$ cat config.mk
export PLATFORM = ihp-sg13g2
export DESIGN_NAME = gate_pair_tester
export DESIGN_NICKNAME = d
export VERILOG_FILES = /design/src/rtl/gate_pair_tester.sv
export SDC_FILE = /design/constraint.sdc
export NUM_CORES = 1
export LEC_CHECK = 0
export BUFFER_PORTS_ARGS = -buffer_cell sg13g2_buf_4
export CAP_MARGIN = 30
export CORE_AREA = 20 20 83 86
export CTS_BUF_LIST = sg13g2_buf_4 sg13g2_buf_8
export DETAILED_ROUTE_END_ITERATION = 10
export DIE_AREA = 0 0 103 106
export PLACE_DENSITY = 0.77
export SLEW_MARGIN = 20
export SYNTH_ARGS = -nofsm -noshare
export SYNTH_HDL_FRONTEND = slang
export SYNTH_SLANG_ARGS = --single-unit
export TNS_END_PERCENT = 30
$ cat constraint.sdc
create_clock -name clk -period 1.3 [get_ports clk]
set_input_delay 0.13 -clock clk [delete_from_list [all_inputs] [get_ports clk]]
set_output_delay 0.13 -clock clk [all_outputs]
set_load 0.05 [all_outputs]
$ cat src/rtl/gate_pair_tester.sv
// Sequencer that drives the (a = ~x | y, b = x | y) gate pair through all four
// input vectors, samples each after a settle window and scores the responses.
module gate_pair_tester #(
  parameter int unsigned SETTLE = 1
) (
  input  logic       clk,
  input  logic       rst_n,
  input  logic       start,
  output logic       x,
  output logic       y,
  input  logic       a,
  input  logic       b,
  output logic       busy,
  output logic       done,
  output logic       pass,
  output logic [2:0] err_count,
  output logic [7:0] result
);

  localparam logic [3:0] SETTLE_CNT = 4'(SETTLE);

  typedef enum logic {
    IDLE,
    APPLY
  } state_t;

  state_t     state;
  logic [1:0] vec;
  logic [1:0] vec_next;
  logic [3:0] cnt;
  logic       miss;
  logic [2:0] err_next;

  // A vector with both outputs wrong still counts as a single mismatch.
  always_comb begin
    miss     = (a != (~x | y)) || (b != (x | y));
    err_next = err_count + {2'b00, miss};
    vec_next = vec + 2'd1;
  end

  always_ff @(posedge clk) begin
    if (!rst_n) begin
      state     <= IDLE;
      vec       <= '0;
      cnt       <= '0;
      x         <= 1'b0;
      y         <= 1'b0;
      busy      <= 1'b0;
      done      <= 1'b0;
      pass      <= 1'b0;
      err_count <= '0;
      result    <= '0;
    end else begin
      done <= 1'b0;
      case (state)
        IDLE: begin
          if (start) begin
            state     <= APPLY;
            vec       <= '0;
            cnt       <= '0;
            x         <= 1'b0;
            y         <= 1'b0;
            busy      <= 1'b1;
            pass      <= 1'b0;
            err_count <= '0;
            result    <= '0;
          end
        end
        APPLY: begin
          // The load edge counts as the first of the SETTLE+1 hold cycles.
          if (cnt == SETTLE_CNT) begin
            cnt                     <= '0;
            result[{vec, 1'b0} +: 2] <= {a, b};
            err_count               <= err_next;
            if (vec == 2'd3) begin
              state <= IDLE;
              busy  <= 1'b0;
              done  <= 1'b1;
              pass  <= (err_next == 3'd0);
            end else begin
              vec <= vec_next;
              x   <= vec_next[1];
              y   <= vec_next[0];
            end
          end else begin
            cnt <= cnt + 4'd1;
          end
        end
        default: state <= IDLE;
      endcase
    end
  end

endmodule

-- Word-level counts from Yosys, hierarchy flattened
Cells that the tools add are included.
- register bits: 23
- word-level logic and storage cells: 67
- bits of input ports: 5
- bitwise logic cells: 4
- shift operators: 2
- reduce and logical (&&, ||, !) cells: 6
- muxes and demuxes: 33
- $add $sub $neg: 4
- equality and inequality tests: 8
- operator list (operator ; number):
    2-to-1 mux 8 bit ; 2
    one-hot mux 8 bit (2 select lines) ; 1
    2-to-1 mux 1 bit ; 14
    one-hot mux 1 bit (2 select lines) ; 5
    AND reduction 3 bit ; 3
    bitwise mux 8 bit ; 1
    2-to-1 mux 4 bit ; 2
    one-hot mux 4 bit (2 select lines) ; 1
    variable shift 2 x 5 -> 8 bit (first input constant) ; 1
    indexed part select 2 x 5 -> 8 bit ; 1
    2-to-1 mux 2 bit ; 3
    2-to-1 mux 3 bit ; 2
    one-hot mux 3 bit (2 select lines) ; 1
    negator 3 -> 5 bit ; 1
    adder 4 x 1 -> 4 bit (second input constant) ; 1
    == test 4 x 1 -> 1 bit (second input constant) ; 1
    inequality test 2 x 1 -> 1 bit (second input constant) ; 2
    inequality test 2 bit (second input constant) ; 2
    one-hot mux 2 bit (2 select lines) ; 1
    adder 3 x 1 -> 3 bit ; 1
    zero test 3 bit ; 1
    adder 2 x 1 -> 2 bit (second input constant) ; 1
    == test 2 bit (second input constant) ; 1
    inequality test 1 bit ; 2
    other kinds (4) ; 6

-- Logic depth before layout (Yosys ltp)
Gate-level depths: netlist of run 1.
- word-level depth: 9
- depth in mapped cells: 5

-- Worst setup path after synthesis of run 1
No wires, ideal clock.
- path type: register -> register
- start: register vec[1] (netlist name)
- end: register err_count[1]
- arrival time: 984 ps
- stages on the path, launching flop included: 6
- path slack: 192 ps
- library setup time: 124 ps
- clock period less this slack: 1108 ps
- cells stage by stage: dfrbpq_1 nor2b_1 a221oi_1 buf_2 and4_1 or4_1
- RTL lines (element ; line ; source):
    to (signal assigned) ; 74 ; err_count <= err_next;
    to (decl) ; 16 ; output logic [2:0] err_count,

-- Worst setup path after layout of run 1
- start: register state
- end: register result[6]
- word-level cells in the longest chain between the ends: 3
- elaborated cells between the ends (all ways): 5
- those cells by class: 2 x eq/ne; 1 x mux; 1 x bitwise; 1 x reduce/logical
- RTL lines (element ; line ; source):
    from (decl) ; 27 ; state_t state;
    from (signal assigned) ; 43 ; state <= IDLE;
    from (signal assigned) ; 58 ; state <= APPLY;
    from (signal assigned) ; 76 ; state <= IDLE;
    inverter 1 bit ; -- ;
    inequality test 2 bit (no source line) ; -- ;
    AND reduction 2 bit (no source line) ; -- ;
    to (signal, indexed assignment) ; 73 ; result[{vec, 1'b0} +: 2] <= {a, b};
    to (decl) ; 17 ; output logic [7:0] result
Several ways; a longest one is shown, not always the timed one.
A chain may end at the register's enable or synchronous reset.

==> run_results.csv, run 1 <==
group,metric,value,unit
flow_run,drv_cap,0,
floorplan,die_x,103,µm
final_layout,diodes,0,
timing,fmaxAchievable,0.831,GHz
critical_path,critical_path.max_fanout,7,
clock_tree,ctsHoldBuffers,0,
power_and_ir_drop,leakage,88.7,nW
timing,rsz0062_at_grt,"no",
clock_tree,clock_sinks,21,
place,dpl.cell_count,161,
floorplan,dieArea,0.0109,mm²
drt,drc,0,
drt,dr.pass1.iters,4,
final_layout,final_common_cell,"buf_4",
timing,fin_tns_setup,0,ns
logic_synthesis,netlist_instances,122,
clock_tree,cts_resized,0,
timing,finalCriticalPeriod,1.20,ns
status,status,"finished, final reports clean",
final_layout,syn_to_final_growth,24.3,%
logic_synthesis,syn_area,0.00206,mm²
clock_tree,clk_latency,0.19,ns
logic_synthesis,ys_seq_area_frac,0.500,
clock_tree,h-tree-depth,2,
final_layout,final_cell_mix,"buf_4 (25), dfrbpq_1 (21), tiehi (21), and2_1 (14)",
place,port_buffers,20,
timing,fanout_violations,0,
floorplan,start_util,0.546,
hold_path,worstHoldPathType,"primary input to flip-flop",
floorplan,rows,16,
clock_tree,postCtsSetupBuffers,0,
hold_path,hp-start,"rst_n",
grt,grt_pass1_wl,5930,µm
critical_path,r2r_start,"state",
clock_tree,path_clk_slew,0.04,ns
critical_path,rr_worst_depth,4,
critical_path,r2r-end,"result[6]",
final_layout,layout.nets,173,
place,place.gp.congestion,0.492,
hold_path,min_to,"done",
drt,wl_per_cell,21.4,µm
grt,grt-ovfl-total,0,
timing,setup_ws,0.0969,ns
critical_path,crit_type,"flip-flop to flip-flop",
critical_path,cp.arrival,1.29,ns
place,post-place-ws,0.108,ns
timing,finalSetupViolCount,0,
critical_path,rrSetupSlack,0.1,ns
clock_tree,cts_buffer_depth,2,
drt,vias,938,
logic_synthesis,yosys_warnings,1,
power_and_ir_drop,p_per_area,493,mW/mm²
timing,finalHoldViolCount,0,
drt,drtIter0Drc,58,
critical_path,startpoint_type,"flip-flop",
timing,final_max_slew_viol_count,0,
grt,grt_max_degree,9,
floorplan,io_pins,21,
timing,relSlewSlack,0.894,
floorplan,core-area,0.00377,mm²
clock_tree,cts_made_buffers,5,
logic_synthesis,ys_types,30,
timing,clock_skew,0.00654,ns
critical_path,critPathRequiredTime,1.38,ns
timing,tightest_slew,0.265,ns
grt,antenna_found_initial,0,
logic_synthesis,yosys_register_bits,21,
power_and_ir_drop,ir_worst_vdd,3620,µV
final_layout,nFillCells,190,
clock_tree,cts_tree,"done",
grt,grt_pass1_vias,969,
place,dp_hpwl,2860,µm
final_layout,drive_above_1_share,0.183,
hold_path,holdPathStages,2,
critical_path,critPathCaptureType,"flip-flop",
final_layout,finalNonFillerCells,169,
drt,avgViaCountPerCell,5.55,
floorplan,die_h,106,µm
grt,grt_use_total,0.0515,
logic_synthesis,syn_avg_cell_area,16.9,µm²
drt,wirelength,3620,µm
drt,ant_nets,0,
floorplan,taps,0,
clock_tree,root_buffer,"buf_4",
timing,post-route-period-util,0.925,
[cell usage after synthesis]
cell type / count / area (µm²)
nor3_1: 2 / 18.1
nand4_1: 4 / 43.5
nand2b_1: 3 / 27.2
or3_1: 2 / 25.4
nor2b_1: 4 / 36.3
or2_1: 3 / 27.2
a21o_1: 1 / 12.7
nand3b_1: 1 / 12.7
buf_1: 2 / 14.5
nor4_2: 1 / 21.8
mux2_1: 8 / 145
nor2_1: 9 / 65.3
and2_1: 14 / 127
tiehi: 1 / 7.26
nand3_1: 3 / 27.2
nor3_2: 2 / 32.7
a21oi_1: 8 / 72.6
nor2_2: 1 / 10.9
nand2_1: 9 / 65.3
dfrbpq_1: 21 / 1030
and4_1: 2 / 29.0
o21ai_1: 7 / 63.5
buf_2: 1 / 9.07
buf_4: 2 / 29.0
and3_1: 2 / 25.4
a221oi_1: 1 / 14.5
or3_2: 1 / 14.5
or2_2: 1 / 10.9
inv_1: 5 / 27.2
or4_1: 1 / 14.5
[area by class of cell]
| class | count | area [µm²] | area share |
|---|---|---|---|
| flip-flops and latches | 21 | 1030 | 0.402 |
| multi-input cells | 90 | 943 | 0.369 |
| repair buffers | 24 | 319 | 0.125 |
| tie cells | 21 | 152 | 0.0595 |
| clock buffers | 5 | 72.6 | 0.0283 |
| inverters | 5 | 27.2 | 0.0106 |
| clock inverters | 3 | 16.3 | 0.00638 |
[worst max-delay path by stage]
stage,from,endpoint,slack (ns)
2_1_floorplan,vec[1],err_count[1],0.19
3_3_place_gp,cnt[0],result[6],0.15
3_5_place_dp,state,result[6],0.11
4_1_cts,state,result[6],0.09
5_1_grt,state,result[6],0.009
6_report,state,result[6],0.1
[sequential cells by signal (all words and copies together) (netlist names)]
| signal | flops |
|---|---|
| cnt | 4 |
| done | 1 |
| state | 1 |
| result | 8 |
| busy | 1 |
| vec | 2 |
| err_count | 3 |
| pass | 1 |
[metal layers]
layer,wire (µm),track usage,share of wire
Metal3,1360,0.0695,0.38
Metal4,70,0,0.019
Metal5,0,0,0
Metal2,2190,0.149,0.61
[stage by stage]
stage	power, mW	utilization	hold slack, ns	instance area, µm²
6_report	1.26	0.678	0.111	2560
5_1_grt	1.30	0.678	0.102	2560
4_1_cts	1.27	0.678	0.107	2560
3_5_place_dp	0.970	0.655	0.289	2470
3_3_place_gp	0.968	0.655	0.288	2470
2_1_floorplan	0.946	-	0.281	2200
[cell families after synthesis]
logic type	count (synthesis)	share of synthesized area
AND/OR/NAND/NOR	65	0.308
buffers and inverters	10	0.0388
other	1	0.00352
AO/OA/AOI/OAI	17	0.0793
multiplexers	8	0.0705
flip-flops	21	0.500
[worst max-delay path: stages, from the launching register on]
cell and delay (ns):
dfrbpq_1 0.25, nand3b_1 0.26, nor3_2 0.29, mux2_1 0.22, and2_1 0.08
[report_power, final]
group	switching (mW)	internal, mW
Sequential	0.00669	0.882
Clock	0.152	0.149
Combinational	0.0458	0.0259
(Power assumes the default switching activity.)
==> run 2, diff against run 1 <==
--- a/config.mk
+++ b/config.mk
@@ -5,13 +5,14 @@
 export SDC_FILE = /design/constraint.sdc
 export NUM_CORES = 1
 export LEC_CHECK = 0
+export ABC_AREA = 1
 export BUFFER_PORTS_ARGS = -buffer_cell sg13g2_buf_4
 export CAP_MARGIN = 30
 export CORE_AREA = 20 20 83 86
 export CTS_BUF_LIST = sg13g2_buf_4 sg13g2_buf_8
 export DETAILED_ROUTE_END_ITERATION = 10
 export DIE_AREA = 0 0 103 106
-export PLACE_DENSITY = 0.77
+export PLACE_DENSITY = 0.73
 export SLEW_MARGIN = 20
 export SYNTH_ARGS = -nofsm -noshare
 export SYNTH_HDL_FRONTEND = slang
==> run_results.csv, run 2 <==
group,metric,value,unit
grt,grt_use_total,0.0486,
grt,grt_max_degree,9,
place,dp_hpwl,2810,µm
drt,vias,948,
timing,finalHoldViolCount,0,
hold_path,worstHoldPathType,"primary input to flip-flop",
drt,wl_per_cell,18.8,µm
drt,drc,0,
drt,dr_wl_metal3,1500,µm
critical_path,crit_type,"flip-flop to flip-flop",
clock_tree,cts_made_buffers,5,
logic_synthesis,synth_top_cell_by_area,"dfrbpq_1",
timing,post-route-period-util,0.870,
timing,fanout_violations,0,
floorplan,io_pins,21,
logic_synthesis,synth_ff_type,"dfrbpq_1",
drt,routedLengthmetal2,1960,µm
power_and_ir_drop,ir_worst_vdd,4740,µV
clock_tree,h-tree-depth,2,
grt,antenna_found_initial,0,
final_layout,final_cell_mix,"nand2_1 (34), buf_4 (25), a21oi_1 (21), dfrbpq_1 (21), tiehi (21)",
logic_synthesis,ys_seq_area_frac,0.534,
final_layout,reg_top3,"result (8), cnt (4), err_count (3)",
place,place.gp.congestion,0.495,
logic_synthesis,synth_top_area_share,0.534,
drt,wl_metal4,18,µm
drt,avgViaCountPerCell,5.12,
timing,tightest_slew,0.177,ns
timing,final_max_slew_viol_count,0,
logic_synthesis,netlist_instances,133,
critical_path,rrSetupSlack,0.17,ns
place,port_buffers,20,
grt,grt_pass1_wl,5630,µm
floorplan,core-area,0.00377,mm²
power_and_ir_drop,power,1.29,mW
floorplan,die_h,106,µm
logic_synthesis,synth_comb_area_leader,"simple AND/OR/NAND/NOR gates",
timing,relSlewSlack,0.930,
timing,fmaxAchievable,0.884,GHz
timing,fin_tns_setup,0,ns
critical_path,critPathCaptureType,"flip-flop",
critical_path,critical_path.max_fanout,6,
timing,finalSetupViolCount,0,
logic_synthesis,syn_avg_cell_area,14.5,µm²
logic_synthesis,synthMuxAreaShare,0,
critical_path,startpoint_type,"flip-flop",
power_and_ir_drop,p_per_area,519,mW/mm²
logic_synthesis,synth_area_leaders,"dfrbpq_1 (53%), nand2_1 (13%), a21oi_1 (9.9%)",
final_layout,diodes,0,
final_layout,largest_register,"result",
floorplan,dieArea,0.0109,mm²
floorplan,die_x,103,µm
logic_synthesis,synth_xor_xnor_area_share,0.00754,
drt,ant_nets,0,
clock_tree,clock_sinks,21,
timing,finalCriticalPeriod,1.13,ns
floorplan,taps,0,
timing,clock_skew,0.00586,ns
floorplan,start_util,0.510,
logic_synthesis,synth_common_cells,"nand2_1 (34), a21oi_1 (21), dfrbpq_1 (21)",
drt,top_layer_used,"Metal4",
final_layout,layout.nets,189,
clock_tree,root_buffer,"buf_4",
drt,dr.pass1.iters,4,
status,status,"finished, final reports clean",
logic_synthesis,yosys.area_share.simple,0.277,
final_layout,final_common_cell,"nand2_1",
logic_synthesis,syn_area,0.00193,mm²
grt,grt-ovfl-total,0,
final_layout,drive_above_1_share,0.173,
drt,drtIter0Drc,56,
clock_tree,clk_latency,0.19,ns
flow_run,drv_cap,0,
final_layout,syn_to_final_growth,28.7,%
logic_synthesis,yosys_register_bits,21,
floorplan,rows,16,
drt,wirelength,3480,µm
grt,grt_pass1_vias,964,
logic_synthesis,ys_types,18,
critical_path,cp.arrival,1.20,ns
final_layout,largest_reg_flops,8,
critical_path,critPathRequiredTime,1.37,ns
clock_tree,cts_tree,"done",
power_and_ir_drop,leakage,89.3,nW
clock_tree,path_clk_slew,0.05,ns
logic_synthesis,synth_compound_area_frac,0.123,
timing,rsz0062_at_grt,"no",
logic_synthesis,yosys_warnings,1,
clock_tree,cts_buffer_depth,2,
clock_tree,cts_resized,0,
logic_synthesis,yosysMostFrequentCell,"nand2_1",
## run 2: worst paths after layout
path | end | from | depth (start not counted)
worst min-delay path | cnt[0] | rst_n | 3
worst min register to register | cnt[3] | cnt[3] | 1
worst max register to register | pass | vec[0] | 11
worst max-delay path | pass | vec[0] | 11
## run 2: repair_timing
item,4_1_cts,5_1_grt
setup buffers,0,3
hold buffers,0,0
endpoints found under the setup margin,0,1
## run 2: kinds of logic (layout without fill, tap and decap cells)
| kind of cell | Yosys count | in the layout |
|---|---|---|
| xor+xnor | 1 | 1 |
| buf+inv | 18 | 50 |
| flops | 21 | 21 |
| other cells | 1 | 21 |
| simple gates | 66 | 66 |
| compound gates | 26 | 26 |
## run 2: cell type report
class                      instances  area, µm²
fill                             210       1300
sequential                        21       1030
multi-input combinational         93        784
timing repair buffer              25        327
tie                               21        152
inverter                          17       98.0
clock buffer                       5       72.6
clock inverter                     3       16.3
## run 2: power by group
part	internal, mW	total [mW]	switching [mW]
Sequential	0.888	0.899	0.0101
Clock	0.148	0.290	0.142
Combinational	0.0306	0.0965	0.0659
Total	1.07	1.29	0.218
## run 2: layer usage
layer | vias up | GRT usage
Metal5 | - | 0
Metal4 | 0 | 0
Metal3 | 10 | 0.0727
Metal2 | 416 | 0.130
Metal1 | 522 | -
## run 2: critical path, stage by stage, from the launching register on
cell	delay [ns]
dfrbpq_1	0.23
inv_1	0.11
nand2_1	0.09
nand2_1	0.05
nand3_1	0.14
nand2b_1	0.07
nand2_1	0.08
nor2b_2	0.06
nand2_2	0.05
nor2_2	0.04
nor2b_1	0.04
nor2b_1	0.05
## run 2: stage by stage
stage | std cells | hold WS [ns] | setup WS, ns | util | instance area, µm²
CTS | 182 | 0.108 | 0.128 | 0.651 | 2460
global route | 185 | 0.106 | 0.0533 | 0.657 | 2480
detailed placement | 174 | 0.295 | 0.150 | 0.627 | 2370
finish | 185 | 0.112 | 0.169 | 0.657 | 2480
global placement | 174 | 0.293 | 0.184 | 0.627 | 2370
floorplan | 153 | 0.217 | 0.152 | - | 2070
==> run 3, diff against run 2 <==
==> constraint.sdc (replaced) <==
create_clock -name clk -period 1.4 [get_ports clk]
set_input_delay 0.14 -clock clk [delete_from_list [all_inputs] [get_ports clk]]
set_output_delay 0.14 -clock clk [all_outputs]
set_load 0.05 [all_outputs]
==> run_results.csv, run 3 (synthesis results as in run 2) <==
group,metric,value,unit
status,status,"finished, final reports clean",
place,port_buffers,20,
critical_path,r2r-end,"pass",
critical_path,critical_path.max_stage_delay,0.23,ns
place,place.gp.congestion,0.495,
timing,rsz0062_at_grt,"no",
drt,avgViaCountPerCell,5.07,
flow_run,drv_cap,0,
final_layout,nFillCells,207,
clock_tree,cts_buffer_depth,2,
critical_path,critPathRequiredTime,1.47,ns
timing,fmaxAchievable,0.854,GHz
final_layout,final_cell_mix,"nand2_1 (34), buf_4 (25), a21oi_1 (21), dfrbpq_1 (21), tiehi (21)",
critical_path,critical_path.max_fanout,7,
clock_tree,cts_tree,"done",
drt,ant_nets,0,
clock_tree,clock_sinks,21,
critical_path,rrSetupSlack,0.23,ns
clock_tree,postCtsSetupBuffers,0,
final_layout,layout.nets,186,
floorplan,die_h,106,µm
hold_path,hp-start,"rst_n",
final_layout,reg_top3,"result (8), cnt (4), err_count (3)",
critical_path,worst_path_max_delay_cell,"dfrbpq_1",
power_and_ir_drop,seqPwrFrac,0.701,
timing,tightest_slew,0.212,ns
clock_tree,ctsHoldBuffers,0,
grt,grt_pass1_vias,963,
power_and_ir_drop,switchingPower,0.200,mW
critical_path,crit_family,"simple AND/OR/NAND/NOR gates",
critical_path,r2r_start,"cnt[0]",
floorplan,start_util,0.510,
drt,dr.pass1.iters,4,
floorplan,io_pins,21,
timing,finalSetupViolCount,0,
clock_tree,cts_resized,0,
final_layout,largest_reg_flops,8,
drt,drtIter0Drc,16,
critical_path,crit_top_cell,"nor2_2",
timing,finalCriticalPeriod,1.17,ns
critical_path,rr_worst_depth,9,
clock_tree,path_clk_slew,0.04,ns
critical_path,path_cells,"nand3_1 -> nor2_2 -> inv_4 -> nor2_2 -> nor2b_2 -> nand2_2 -> nor2_2 -> nor2b_1 -> nor2b_1",
place,dpl.cell_count,174,
timing,clock_skew,0.00118,ns
critical_path,cp.depth,9,
final_layout,finalNonFillerCells,182,
clock_tree,h-tree-depth,2,
timing,post-route-period-util,0.836,
drt,wl_per_cell,19.0,µm
critical_path,critPathBufInv,1,
power_and_ir_drop,p_per_area,485,mW/mm²
timing,finalHoldViolCount,0,
final_layout,syn_to_final_growth,27.6,%
floorplan,rows,16,
grt,antenna_found_initial,0,
floorplan,die_x,103,µm
critical_path,cp.arrival,1.24,ns
critical_path,crit_type,"flip-flop to flip-flop",
final_layout,largest_register,"result",
grt,grt_pass1_wl,5800,µm
timing,setup_ws,0.230,ns
clock_tree,clk_latency,0.19,ns
grt,grt_use_total,0.0492,
power_and_ir_drop,sw_frac_of_total,0.168,
critical_path,startpoint_type,"flip-flop",
timing,relSlewSlack,0.916,
power_and_ir_drop,leakage,91.4,nW
place,dp_hpwl,2810,µm
critical_path,critPathCaptureType,"flip-flop",
floorplan,dieArea,0.0109,mm²
critical_path,endpoint,"pass",
drt,wirelength,3450,µm
power_and_ir_drop,p_int,0.990,mW
critical_path,critical_path.startpoint,"cnt[0]",
timing,fanout_violations,0,
drt,drc,0,
final_layout,fin_area,0.00246,mm²
clock_tree,root_buffer,"buf_4",
power_and_ir_drop,ir_worst_vdd,4120,µV
final_layout,drive_above_1_share,0.176,
drt,vias,922,
timing,fin_tns_setup,0,ns
final_layout,diodes,0,
floorplan,core-area,0.00377,mm²
final_layout,final_common_cell,"nand2_1",
grt,grt_max_degree,9,
place,place_area,0.00237,mm²
grt,grt-ovfl-total,0,
hold_path,worstHoldPathType,"primary input to flip-flop",
power_and_ir_drop,clockPowerShare,0.225,
timing,final_max_slew_viol_count,0,
place,post-place-ws,0.237,ns
floorplan,taps,0,
clock_tree,cts_made_buffers,5,
power_and_ir_drop,pwr-share-comb,0.074,
==> run 3: tightest hold or removal path, delay by kind of cell <==
| family | cells | cell delay [ns] |
|---|---|---|
| buffers and inverters | 1 | 0.07 |
| AOI/OAI and AO/OA | 2 | 0.07 |
==> run 3: through the flow <==
stage / util / power [mW] / hold slack (ns)
finish: 0.651 / 1.19 / 0.128
global route: 0.651 / 1.24 / 0.117
CTS: 0.651 / 1.20 / 0.122
detailed placement: 0.627 / 0.931 / 0.291
global placement: 0.627 / 0.928 / 0.293
floorplan: - / 0.899 / 0.227
==> run 3: power by group through the flow <==
stage	logic (mW)	registers (mW)	clock network [mW]
after floorplan	0.0449	0.854	0
after global placement	0.0849	0.843	0
after detailed placement	0.0873	0.844	0
after CTS	0.0878	0.834	0.280
after global routing	0.0986	0.834	0.309
final	0.0887	0.834	0.267
==> run 3: area by class of cell <==
class / instances / area, µm² / share of cell area
clock buffer: 5 / 72.6 / 0.0295
sequential: 21 / 1030 / 0.419
timing repair buffer: 22 / 305 / 0.124
tie: 21 / 152 / 0.0620
inverter: 17 / 98.0 / 0.0399
clock inverter: 3 / 16.3 / 0.00665
multi-input combinational: 93 / 784 / 0.319
==> run 3: worst min-delay path by stage <==
stage / end / cells after the start
4_1_cts: pass / 2
2_1_floorplan: cnt[0] / 2
6_report: cnt[0] / 3
3_5_place_dp: cnt[3] / 1
5_1_grt: cnt[0] / 3
3_3_place_gp: cnt[3] / 1
==> run 3: routing by layer <==
metal	wire, µm	GRT usage	share of wire
Metal2	1910	0.131	0.55
Metal3	1500	0.0734	0.43
Metal4	47	0.00138	0.014
Metal5	0	0	0
